==> src/rtl/img_rsz_comp_eng_pipe.sv <==
// Resize compute engine: accumulates block size, then divides per-channel block sums with an iterative restoring divider.
// Optional build macro IMG_RSZ_ROUND_EN enables round-half-up division (one extra divider iteration).
`timescale 1ns/1ps
module img_rsz_comp_eng_pipe #(
    parameter int CHN_NUM   = 3,
    parameter int PXL_W     = 8,
    parameter int BLK_HOR_W = 5,
    parameter int BLK_VER_W = 5,
    parameter int SUM_W     = 18,
    parameter int X_W       = 10,
    parameter int Y_W       = 10
) (
    input  logic                           Clk,
    input  logic                           ResetN,
    input  logic                           CfgVld,
    input  logic [BLK_HOR_W-1:0]           BlkSzHor,
    input  logic [BLK_VER_W-1:0]           BlkSzVer,
    input  logic [CHN_NUM*SUM_W-1:0]       CompBlkData,
    input  logic [X_W-1:0]                 CompBlkXMsk,
    input  logic [Y_W-1:0]                 CompBlkYMsk,
    input  logic                           CompBlkVld,
    output logic                           CompBlkRdy,
    output logic [CHN_NUM*PXL_W-1:0]       CeRszPxlData,
    output logic [X_W-1:0]                 CeRszPxlXMsk,
    output logic [Y_W-1:0]                 CeRszPxlYMsk,
    output logic                           CeCompVld,
    input  logic                           CeCompRdy,
    output logic [BLK_HOR_W+BLK_VER_W-1:0] ProcBlkSz,
    output logic                           CompEngRdy,
    output logic                           CfgErr,
    input  logic                           RszImgComp
);

    localparam int PS_W  = BLK_HOR_W + BLK_VER_W;
    localparam int REM_W = PS_W + 1;
`ifdef IMG_RSZ_ROUND_EN
    localparam int DIV_W = SUM_W + 1;
`else
    localparam int DIV_W = SUM_W;
`endif
    localparam int CNT_W = $clog2(DIV_W + 1);

    localparam logic [2:0] ST_IDLE  = 3'd0;
    localparam logic [2:0] ST_ACC   = 3'd1;
    localparam logic [2:0] ST_READY = 3'd2;
    localparam logic [2:0] ST_DIV   = 3'd3;
    localparam logic [2:0] ST_OUT   = 3'd4;

    logic [2:0]           stateR;
    logic [BLK_HOR_W-1:0] horR;
    logic [BLK_VER_W-1:0] verR;
    logic [BLK_VER_W-1:0] accCntR;
    logic [CNT_W-1:0]     divCntR;
    logic                 rszPendR;
    logic [REM_W-1:0]     remR     [CHN_NUM];
    logic [DIV_W-1:0]     quoR     [CHN_NUM];
    logic [REM_W-1:0]     remNxtS  [CHN_NUM];
    logic [DIV_W-1:0]     quoNxtS  [CHN_NUM];
    logic [DIV_W-1:0]     dividendS[CHN_NUM];

    // One restoring step: shift the next dividend bit into the remainder, subtract if it fits.
    function automatic logic [REM_W+DIV_W-1:0] divStep(
        input logic [REM_W-1:0] rem,
        input logic [DIV_W-1:0] quo,
        input logic [PS_W-1:0]  dsr
    );
        logic [REM_W-1:0] trial;
        logic [REM_W-1:0] remN;
        logic [DIV_W-1:0] quoN;
        trial = {rem[REM_W-2:0], quo[DIV_W-1]};
        if (trial >= {1'b0, dsr}) begin
            remN = trial - {1'b0, dsr};
            quoN = {quo[DIV_W-2:0], 1'b1};
        end else begin
            remN = trial;
            quoN = {quo[DIV_W-2:0], 1'b0};
        end
        return {remN, quoN};
    endfunction

    function automatic logic [PXL_W-1:0] satPxl(input logic [DIV_W-1:0] q);
        if (q > DIV_W'({PXL_W{1'b1}})) begin
            return {PXL_W{1'b1}};
        end else begin
            return q[PXL_W-1:0];
        end
    endfunction

    // Ready flags decode straight from state; RszImgComp gates block acceptance.
    assign CompBlkRdy = (stateR == ST_READY) && !RszImgComp;
    assign CompEngRdy = (stateR == ST_READY) || (stateR == ST_DIV) || (stateR == ST_OUT);

    // Per-channel dividend preparation and next divider step.
    always_comb begin
        for (int c = 0; c < CHN_NUM; c++) begin
`ifdef IMG_RSZ_ROUND_EN
            dividendS[c] = DIV_W'(CompBlkData[c*SUM_W +: SUM_W]) + DIV_W'(ProcBlkSz >> 1);
`else
            dividendS[c] = CompBlkData[c*SUM_W +: SUM_W];
`endif
            {remNxtS[c], quoNxtS[c]} = divStep(remR[c], quoR[c], ProcBlkSz);
        end
    end

    // Control FSM, block-size accumulator, divider state and registered outputs.
    always_ff @(posedge Clk or negedge ResetN) begin
        if (!ResetN) begin
            stateR       <= ST_IDLE;
            horR         <= '0;
            verR         <= '0;
            accCntR      <= '0;
            divCntR      <= '0;
            rszPendR     <= 1'b0;
            ProcBlkSz    <= '0;
            CfgErr       <= 1'b0;
            CeCompVld    <= 1'b0;
            CeRszPxlData <= '0;
            CeRszPxlXMsk <= '0;
            CeRszPxlYMsk <= '0;
            for (int c = 0; c < CHN_NUM; c++) begin
                remR[c] <= '0;
                quoR[c] <= '0;
            end
        end else begin
            case (stateR)
                ST_IDLE: begin
                    if (CfgVld) begin
                        horR      <= BlkSzHor;
                        verR      <= BlkSzVer;
                        ProcBlkSz <= '0;
                        accCntR   <= '0;
                        // A zero dimension would make the divisor zero, so the engine never leaves IDLE.
                        if ((BlkSzHor == '0) || (BlkSzVer == '0)) begin
                            CfgErr <= 1'b1;
                        end else begin
                            CfgErr <= 1'b0;
                            stateR <= ST_ACC;
                        end
                    end
                end
                ST_ACC: begin
                    ProcBlkSz <= ProcBlkSz + PS_W'(horR);
                    if (accCntR == (verR - BLK_VER_W'(1))) begin
                        stateR <= ST_READY;
                    end else begin
                        accCntR <= accCntR + BLK_VER_W'(1);
                    end
                end
                ST_READY: begin
                    if (RszImgComp) begin
                        stateR <= ST_IDLE;
                    end else if (CompBlkVld) begin
                        for (int c = 0; c < CHN_NUM; c++) begin
                            remR[c] <= '0;
                            quoR[c] <= dividendS[c];
                        end
                        CeRszPxlXMsk <= CompBlkXMsk;
                        CeRszPxlYMsk <= CompBlkYMsk;
                        divCntR      <= '0;
                        stateR       <= ST_DIV;
                    end
                end
                ST_DIV: begin
                    for (int c = 0; c < CHN_NUM; c++) begin
                        remR[c] <= remNxtS[c];
                        quoR[c] <= quoNxtS[c];
                    end
                    divCntR <= divCntR + CNT_W'(1);
                    if (RszImgComp) begin
                        rszPendR <= 1'b1;
                    end
                    // Final step result goes straight to the output register.
                    if (divCntR == CNT_W'(DIV_W - 1)) begin
                        for (int c = 0; c < CHN_NUM; c++) begin
                            CeRszPxlData[c*PXL_W +: PXL_W] <= satPxl(quoNxtS[c]);
                        end
                        CeCompVld <= 1'b1;
                        stateR    <= ST_OUT;
                    end
                end
                ST_OUT: begin
                    if (CeCompRdy) begin
                        CeCompVld <= 1'b0;
                        rszPendR  <= 1'b0;
                        stateR    <= (rszPendR || RszImgComp) ? ST_IDLE : ST_READY;
                    end else if (RszImgComp) begin
                        rszPendR <= 1'b1;
                    end
                end
                default: begin
                    stateR    <= ST_IDLE;
                    CeCompVld <= 1'b0;
                    rszPendR  <= 1'b0;
                end
            endcase
        end
    end

endmodule
==> config.mk <==
export PLATFORM = ihp-sg13g2
export DESIGN_NAME = img_rsz_comp_eng_pipe
export DESIGN_NICKNAME = d
export VERILOG_FILES = /design/src/rtl/img_rsz_comp_eng_pipe.sv
export SDC_FILE = /design/constraint.sdc
export NUM_CORES = 1
export LEC_CHECK = 0
export BUFFER_PORTS_ARGS = -buffer_cell sg13g2_buf_4
export CORE_MARGIN = 30
export CORE_UTILIZATION = 55
export CTS_BUF_LIST = sg13g2_buf_4
export CTS_CLUSTER_DIAMETER = 50
export DETAILED_ROUTE_END_ITERATION = 10
export PLACE_DENSITY = 0.89
export SYNTH_ARGS = -nofsm -noshare
export SYNTH_HDL_FRONTEND = slang
export SYNTH_SLANG_ARGS = --single-unit
export TNS_END_PERCENT = 100
==> constraint.sdc <==
create_clock -name Clk -period 4.74 [get_ports Clk]
set_clock_uncertainty 0.15 [all_clocks]
set_input_delay 1.422 -clock Clk [delete_from_list [all_inputs] [get_ports Clk]]
set_output_delay 1.422 -clock Clk [all_outputs]
set_load 0.02 [all_outputs]
==> results of run 1 <==
-- layout make-up --
class	count	share of cell area
clock inverter	4	0.00117
multi-input combinational	654	0.357
clock buffer	49	0.0381
timing repair buffer	236	0.149
sequential	164	0.430
inverter	85	0.0249
-- kinds of logic (layout without fill, tap and decap cells) --
kind of cell,after synthesis,in the layout,share of synthesized area
flops,164,164,0.510
xor+xnor,57,57,0.0525
buf+inv,157,374,0.0678
mux,30,30,0.0345
compound gates,219,219,0.150
simple gates,348,348,0.185
-- stage by stage --
step,hold slack (ps),power [mW],instances,cell area (um2),worst slack (ps)
after floorplan,120,4.26,975,15800,1460
after global placement,128,4.82,1139,17900,1350
after detailed placement,131,4.92,1139,17900,1340
after CTS,142,5.64,1192,18700,1340
after global routing,171,5.96,1192,18700,1330
final,141,5.65,1192,18700,1340
-- registers in the layout (all words and copies together) (netlist names) --
signal and cells:
CeCompVld 1, divCntR 5, horR 5, stateR 3, CeRszPxlData 24, CfgErr 1, rszPendR 1, CeRszPxlXMsk 10
CeRszPxlYMsk 10, ProcBlkSz 10, quoR 54, remR 30, accCntR 5, verR 5
-- metal layers --
layer | vias to the layer above | wire [um] | share of wire | global-route usage
Metal1 | 3896 | - | - | -
Metal4 | 2 | 1590 | 0.046 | 0.00311
Metal2 | 3461 | 17400 | 0.51 | 0.210
Metal3 | 246 | 15200 | 0.45 | 0.138
Metal5 | - | 1 | 0.000029 | 0
-- tightest hold or removal path, cell delays in order (launching register included) --
cell	delay, ps
dfrbpq_1	180
nand2_1	40
o21ai_1	40
-- cell usage after synthesis (22+ instances only) --
master    instances  share of area
buf_1            62          0.029
a221oi_1         59          0.054
xnor2_1          41          0.038
nor2b_1          23          0.013
o21ai_1          81          0.047
nand2_1          70          0.032
mux2_1           30          0.035
nor2_1          130          0.060
inv_1            84          0.029
nor3_1           22          0.013
dfrbpq_1        164           0.51
nand3_1          27          0.016
a21oi_1          57          0.033
-- path summary, 6_finish.rpt --
kind,cells after the start,endpoint,slack (ps)
setup / recovery,4,CompBlkRdy,1340
hold reg to reg,2,CfgErr,140
hold / removal,2,CfgErr,140
max in group asynchronous,5,horR[2],2310
min in group asynchronous,1,CeRszPxlData[22],1090
setup reg to reg,12,remR[7],2090
-- power breakdown --
group	switching, mW	internal (mW)
registers	0.281	2.64
logic	1.10	0.902
clock network	0.344	0.380
==> impl_metrics.py, run 1 <==
metrics = {
    "run_status": {
        "outcome": "complete, but fails checks",
        "violations": "max-fanout violations",
    },
    "floorplanning": {
        "core_um2": 28100,
        "fp.dieArea_um2": 52600,
        "dieWidth_um": 229,
        "die_y_um": 229,
        "start_util": 0.561,
        "pin_count": 148,
        "num_tap_cells": 0,
        "core.rowCount": 44,
    },
    "min_path": {
        "hp-start": "CfgErr",
        "hold_class": "flop to flop",
    },
    "timing": {
        "setup-violations-final": 0,
        "fin_tns_setup_ps": 0,
        "finalCriticalPeriod_ps": 3400,
        "rsz0062_at_grt": "no",
        "tightest_slew_ps": 440,
        "finalHoldViolCount": 0,
        "min_period_over_period": 0.717,
        "max_slew_margin": 0.825,
        "fmax_ghz": 0.294,
        "final_max_slew_viol_count": 0,
        "drv_fanout": 1,
    },
    "place": {
        "place_hpwl_um": 27300,
        "port_buffers": 147,
        "place.gp.congestion": 0.557,
    },
    "synth": {
        "syn_area_per_cell_um2": 16.2,
        "ys.flop_type": "dfrbpq_1",
        "synthDistinctLibCells": 32,
        "synth_seq_cells": 164,
        "ys_seq_area_frac": 0.510,
        "synthesis.area_um2": 15800,
        "synthCells": 975,
        "syn-num-nets": 1065,
        "yosys_warnings": 1,
    },
    "clock_network": {
        "clock_latency_ps": 400,
        "cts-resized-gates": 0,
        "cts.hold.buffers_added": 0,
        "cts_tree": "built",
        "post_cts.repair.setup_buffers": 0,
        "numClockSinks": 164,
        "cts_buffer_depth": 3,
        "htree_levels": 5,
        "root_buffer": "buf_4",
        "clkTransAtPathRegs_ps": 40,
        "cts-buffers-inserted": 49,
    },
    "grt": {
        "grt_pass1_vias": 7767,
        "grt_pass1_wl_um": 52400,
        "antenna_found_initial": 0,
        "grt_max_degree": 17,
        "grt-ovfl-total": 0,
        "grt_usage": 0.0858,
    },
    "cells_and_area": {
        "drive_above_1_share": 0.167,
        "mostFrequentLayoutCell": "buf_4",
        "nFillCells": 1280,
        "fin_util": 0.664,
        "syn_to_final_growth_pct": 18.5,
        "multi_input_area_um2": 6660,
        "antenna_cells": 0,
        "ff_latch_area_um2": 8030,
        "final_cell_mix": "196 x buf_4, 164 x dfrbpq_1, 130 x nor2_1",
        "finalNetCount": 1280,
    },
    "worst_setup_path": {
        "arrival_ps": 1830,
        "cp.required_ps": 3170,
        "cp_common_cell": "buf_4",
        "rr_startpoint": "ProcBlkSz[1]",
        "setup.worst_path.start_class": "input port",
        "cp_cell_sequence": "buf_4 > nor2_1 > and2_1 > buf_4",
        "crit_path_end_kind": "output pin",
        "cp-startpoint": "RszImgComp",
        "cp_slowest_cell": "and2_1",
        "crit_family": "simple AND/OR/NAND/NOR gates",
        "critPathMaxFanout": 4,
        "critPathKind": "input port to output pin",
        "critPathBufInv": 2,
        "cpPeakStageDelay_ps": 140,
    },
    "pwr": {
        "power_density_nw_per_um2": 302,
        "ir_drop_uv": 4750,
        "leakagePower_nw": 732,
    },
    "detailed_routing": {
        "drtIter0Drc": 532,
        "first_pass_iters": 5,
        "num_vias": 7605,
        "detail-route-antenna-nets": 0,
        "routed_via_density": 6.38,
        "routed_wl_um": 34200,
        "drc_errors": 0,
        "wl_per_cell_um": 28.7,
    },
    "flow_run": {
        "cap_violations": 0,
    },
}
No activity file was read; power rests on OpenSTA's default activity.
==> inputs of run 2 (changes only) <==
CORE_UTILIZATION = 53   (was 55)
PLACE_DENSITY = 0.9   (was 0.89)
clock period = 3.1 ns   (was 4.74 ns; I/O delays follow)
==> run 2 against run 1 <==
Against the previous run:
- register-to-register slack worse by 1500 ps
- the flow still finishes with violations (max-fanout violations)
- flip-flop and latch count stayed put
- sequential share of layout area stayed put
- die area is 2.8% higher
- non-clock buffer count is 1 lower
- highest routed layer is now Metal4
- critical path depth is 7 higher
==> impl_metrics.py, run 2 (synthesis gave the netlist of run 1 again) <==
metrics = {
    "run_status": {
        "outcome": "complete, but fails checks",
        "violations": "max-fanout violations",
    },
    "clock_network": {
        "clock_latency_ps": 400,
        "cts_tree": "built",
        "cts-resized-gates": 0,
        "post_cts.repair.setup_buffers": 0,
        "cts-buffers-inserted": 49,
        "root_buffer": "buf_4",
        "cts_buffer_depth": 3,
        "clkTransAtPathRegs_ps": 50,
        "cts.hold.buffers_added": 0,
        "numClockSinks": 164,
        "htree_levels": 5,
    },
    "grt": {
        "grt_max_degree": 17,
        "grt_pass1_vias": 7721,
        "grt_pass1_wl_um": 53500,
        "antenna_found_initial": 0,
        "grt-ovfl-total": 0,
        "grt_usage": 0.0839,
    },
    "timing": {
        "finalHoldViolCount": 0,
        "min_period_over_period": 0.818,
        "setup-violations-final": 0,
        "max_slew_margin": 0.834,
        "drv_fanout": 1,
        "tightest_slew_ps": 416,
        "fmax_ghz": 0.395,
        "hold-worst-slack_ps": 156,
        "final_max_slew_viol_count": 0,
        "rsz0062_at_grt": "no",
        "fin_tns_setup_ps": 0,
        "finalCriticalPeriod_ps": 2530,
    },
    "cells_and_area": {
        "nFillCells": 1414,
        "drive_above_1_share": 0.170,
        "fin_util": 0.639,
        "reg_top3": "quoR x54, remR x30, CeRszPxlData x24",
        "finalNetCount": 1279,
        "largest_reg_flops": 54,
        "final_cells": 1191,
        "final_cell_mix": "196 x buf_4, 164 x dfrbpq_1, 130 x nor2_1",
        "mostFrequentLayoutCell": "buf_4",
        "top_register": "quoR",
        "multi_input_area_um2": 6660,
        "syn_to_final_growth_pct": 18.5,
        "ff_latch_area_um2": 8030,
        "stdcell_area_um2": 18700,
        "antenna_cells": 0,
    },
    "place": {
        "place.gp.congestion": 0.557,
        "port_buffers": 147,
        "place_hpwl_um": 27600,
        "dpl_cell_area_um2": 17900,
        "place_inst": 1138,
    },
    "detailed_routing": {
        "metal2_length_um": 19000,
        "drtIter0Drc": 511,
        "wl_per_cell_um": 29.2,
        "wl_metal4_um": 1480,
        "routed_wl_um": 34700,
        "first_pass_iters": 5,
        "detail-route-antenna-nets": 0,
        "num_vias": 7744,
        "routed_via_density": 6.50,
        "wl_metal3_um": 14300,
        "drc_errors": 0,
        "routed.top_layer": "Metal4",
    },
    "flow_run": {
        "cap_violations": 0,
    },
    "pwr": {
        "power_density_nw_per_um2": 464,
        "ir_drop_uv": 7420,
        "leakagePower_nw": 789,
    },
    "floorplanning": {
        "num_tap_cells": 0,
        "fp.dieArea_um2": 54000,
        "pin_count": 148,
        "start_util": 0.539,
        "core.rowCount": 45,
        "dieWidth_um": 232,
        "core_um2": 29200,
        "die_y_um": 232,
    },
    "worst_setup_path": {
        "setup.worst_path.start_class": "flop",
        "critPathKind": "flop to flop",
        "critPathMaxFanout": 8,
        "cp.required_ps": 3200,
        "crit_path_end_kind": "flop",
        "arrival_ps": 2640,
    },
    "min_path": {
        "hold_class": "flop to flop",
    },
}
-- run 2: area by class of cell --
type                            instances  area share
Sequential cell                       164       0.430
Multi-Input combinational cell        654       0.357
Clock buffer                           49      0.0381
Clock inverter                          4     0.00117
Timing Repair Buffer                  235       0.149
Inverter                               85      0.0249
-- run 2: metrics by stage --
stage / setup slack (ps) / total power [mW]
final: 565 / 8.66
after global routing: 391 / 9.11
after CTS: 576 / 8.63
after detailed placement: 489 / 7.52
after global placement: 624 / 7.40
after floorplan: 805 / 6.51
-- run 2: path summary, 6_finish.rpt --
path,to,slack (ps),start,cells past startpoint
min reg2reg,verR[4],160,verR[4],2
min in group asynchronous,horR[4],600,ResetN,1
min,verR[4],160,verR[4],2
max reg2reg,remR[28],570,ProcBlkSz[0],11
max in group asynchronous,CeRszPxlData[22],1450,ResetN,4
max,remR[28],570,ProcBlkSz[0],11
-- run 2: report_power, final --
group          total [mW]  switching (mW)  internal [mW]
combinational        3.09            1.71           1.38
sequential           4.45           0.419           4.04
clock                1.11           0.531          0.581
total                8.66            2.66           6.00
-- run 2: worst max-delay path, cell delays in order (launching register included) --
cell and delay (ps):
dfrbpq_1 250, buf_1 160, nor2b_1 120, o21ai_1 230, a221oi_1 170, or4_1 290
a21o_1 150, a221oi_1 200, or4_1 290, nand4_1 170, xnor2_1 120, o21ai_1 100
-- run 2: metal layers --
metal | GRT usage | vias up
Metal5 | 0 | -
Metal4 | 0.00280 | 0
Metal3 | 0.124 | 254
Metal2 | 0.219 | 3606
Metal1 | - | 3884
==> inputs of run 3 (changes only) <==
clock period = 2.2 ns   (was 3.1 ns; I/O delays follow)
==> run 3 against run 2 <==
Against the previous run:
- design area rose by 1.8%
- routed wire length up 0.88%
- critical endpoint is now remR[24]
- the flow still finishes with violations (max-fanout violations)
- register-to-register slack worse by 510 ps
- worst setup slack got worse by 510 ps
==> impl_metrics.py, run 3 (synthesis gave the netlist of run 1 again) <==
metrics = {
    "timing": {
        "fin_tns_setup_ps": 0,
        "setup-violations-final": 0,
        "fmax_ghz": 0.466,
        "finalCriticalPeriod_ps": 2150,
        "max_slew_margin": 0.876,
        "drv_fanout": 1,
        "final_max_slew_viol_count": 0,
        "finalHoldViolCount": 0,
        "min_period_over_period": 0.976,
        "tightest_slew_ps": 311,
        "hold-worst-slack_ps": 154,
    },
    "min_path": {
        "hold_class": "flop to flop",
    },
    "floorplanning": {
        "fp.dieArea_um2": 54000,
        "core.rowCount": 45,
        "pin_count": 148,
        "dieWidth_um": 232,
        "num_tap_cells": 0,
        "start_util": 0.539,
        "die_y_um": 232,
        "core_um2": 29200,
    },
    "cells_and_area": {
        "largest_reg_flops": 54,
        "reg_top3": "quoR x54, remR x30, CeRszPxlData x24",
        "top_register": "quoR",
        "drive_above_1_share": 0.179,
        "finalNetCount": 1311,
        "antenna_cells": 0,
        "fin_util": 0.650,
        "final_cells": 1223,
        "final_cell_mix": "197 x buf_4, 161 x dfrbpq_1, 130 x nor2_1",
        "syn_to_final_growth_pct": 20.6,
        "mostFrequentLayoutCell": "buf_4",
    },
    "detailed_routing": {
        "wl_metal3_um": 14100,
        "metal2_length_um": 19300,
        "drc_errors": 0,
        "wl_per_cell_um": 28.6,
        "wl_metal4_um": 1590,
        "first_pass_iters": 5,
        "drtIter0Drc": 510,
        "routed_via_density": 6.56,
        "routed_wl_um": 35000,
        "detail-route-antenna-nets": 0,
        "num_vias": 8025,
    },
    "worst_setup_path": {
        "arrival_ps": 2260,
        "cp.required_ps": 2310,
        "cp_slowest_cell": "or4_1",
        "setup.worst_path.start_class": "flop",
        "crit_family": "compound AO/OA/AOI/OAI gates",
        "crit_path_end_kind": "flop",
        "cpPeakStageDelay_ps": 280,
        "cp_cell_sequence": "nor2b_2 > o21ai_1 > a221oi_1 > or4_1 > a21o_1 > a221oi_1 > or4_1 > buf_2 > nand3_1 > xor2_1 > o21ai_1",
        "critPathKind": "flop to flop",
        "critPathMaxFanout": 6,
        "critPathBufInv": 1,
    },
    "run_status": {
        "violations": "max-fanout violations",
        "outcome": "complete, but fails checks",
    },
    "place": {
        "place.gp.congestion": 0.553,
        "place_inst": 1156,
        "place_hpwl_um": 27800,
        "port_buffers": 147,
    },
    "clock_network": {
        "cts_buffer_depth": 3,
        "clock_latency_ps": 390,
        "cts_tree": "built",
        "numClockSinks": 164,
        "root_buffer": "buf_4",
        "clkTransAtPathRegs_ps": 40,
        "cts-buffers-inserted": 49,
        "cts.hold.buffers_added": 0,
        "htree_levels": 5,
    },
    "pwr": {
        "ir_drop_uv": 7590,
        "power_density_nw_per_um2": 649,
        "leakagePower_nw": 784,
        "total_power_mw": 12.3,
    },
    "flow_run": {
        "cap_violations": 0,
    },
    "grt": {
        "grt-ovfl-total": 0,
        "grt_usage": 0.0842,
        "grt_pass1_vias": 7839,
        "antenna_found_initial": 0,
        "grt_pass1_wl_um": 53800,
        "grt_max_degree": 17,
    },
}
-- run 3: through the flow --
| stage | area (um2) | worst slack [ps] |
|---|---|---|
| after detailed placement | 18100 | 9.16 |
| after global placement | 18100 | 117 |
| final | 19000 | 53.0 |
| after floorplan | 15800 | 146 |
| after CTS | 18900 | 23.1 |
| after global routing | 19000 | -71.9 |
-- run 3: layer usage --
layer   share of wire  global-route usage
Metal5         0.0017                   0
Metal2           0.55               0.224
Metal3           0.40               0.123
Metal4          0.045             0.00136
-- run 3: final timing paths --
kind | startpoint | endpoint | slack, ps | depth (start not counted)
min | verR[4] | verR[4] | 150 | 2
max | quoR[53] | remR[24] | 50 | 11
min reg2reg | verR[4] | verR[4] | 150 | 2
max reg2reg | quoR[53] | remR[24] | 50 | 11
max in group asynchronous | ResetN | quoR[12] | 980 | 3
min in group asynchronous | ResetN | remR[7] | 360 | 1
-- run 3: area by class of cell --
cell class / count / area [um2]
clock buffers: 49 / 711
clock inverters: 4 / 21.8
repair buffers: 267 / 3110
fillers: 1348 / 10200
inverters: 85 / 464
multi-input cells: 654 / 6660
flip-flops and latches: 164 / 8040
-- run 3: where the power goes --
group	internal [mW]	switching, mW	total (mW)
Sequential	5.69	0.580	6.27
Combinational	2.09	2.44	4.53
Clock	0.819	0.723	1.54
-- run 3: worst reg2reg max path, delay by kind of cell, from the launching register on --
kind	cells	stage delay, ps
simple gates	4	630
compound gates	5	750
xor+xnor	1	130
flops	1	240
buf+inv	1	120
-- run 3: timing repair --
item	in CTS	in global routing
gates resized for setup	0	5
endpoints found under the hold margin	0	0
setup buffers	2	12
pin swaps	2	10
endpoints found under the setup margin	4	20
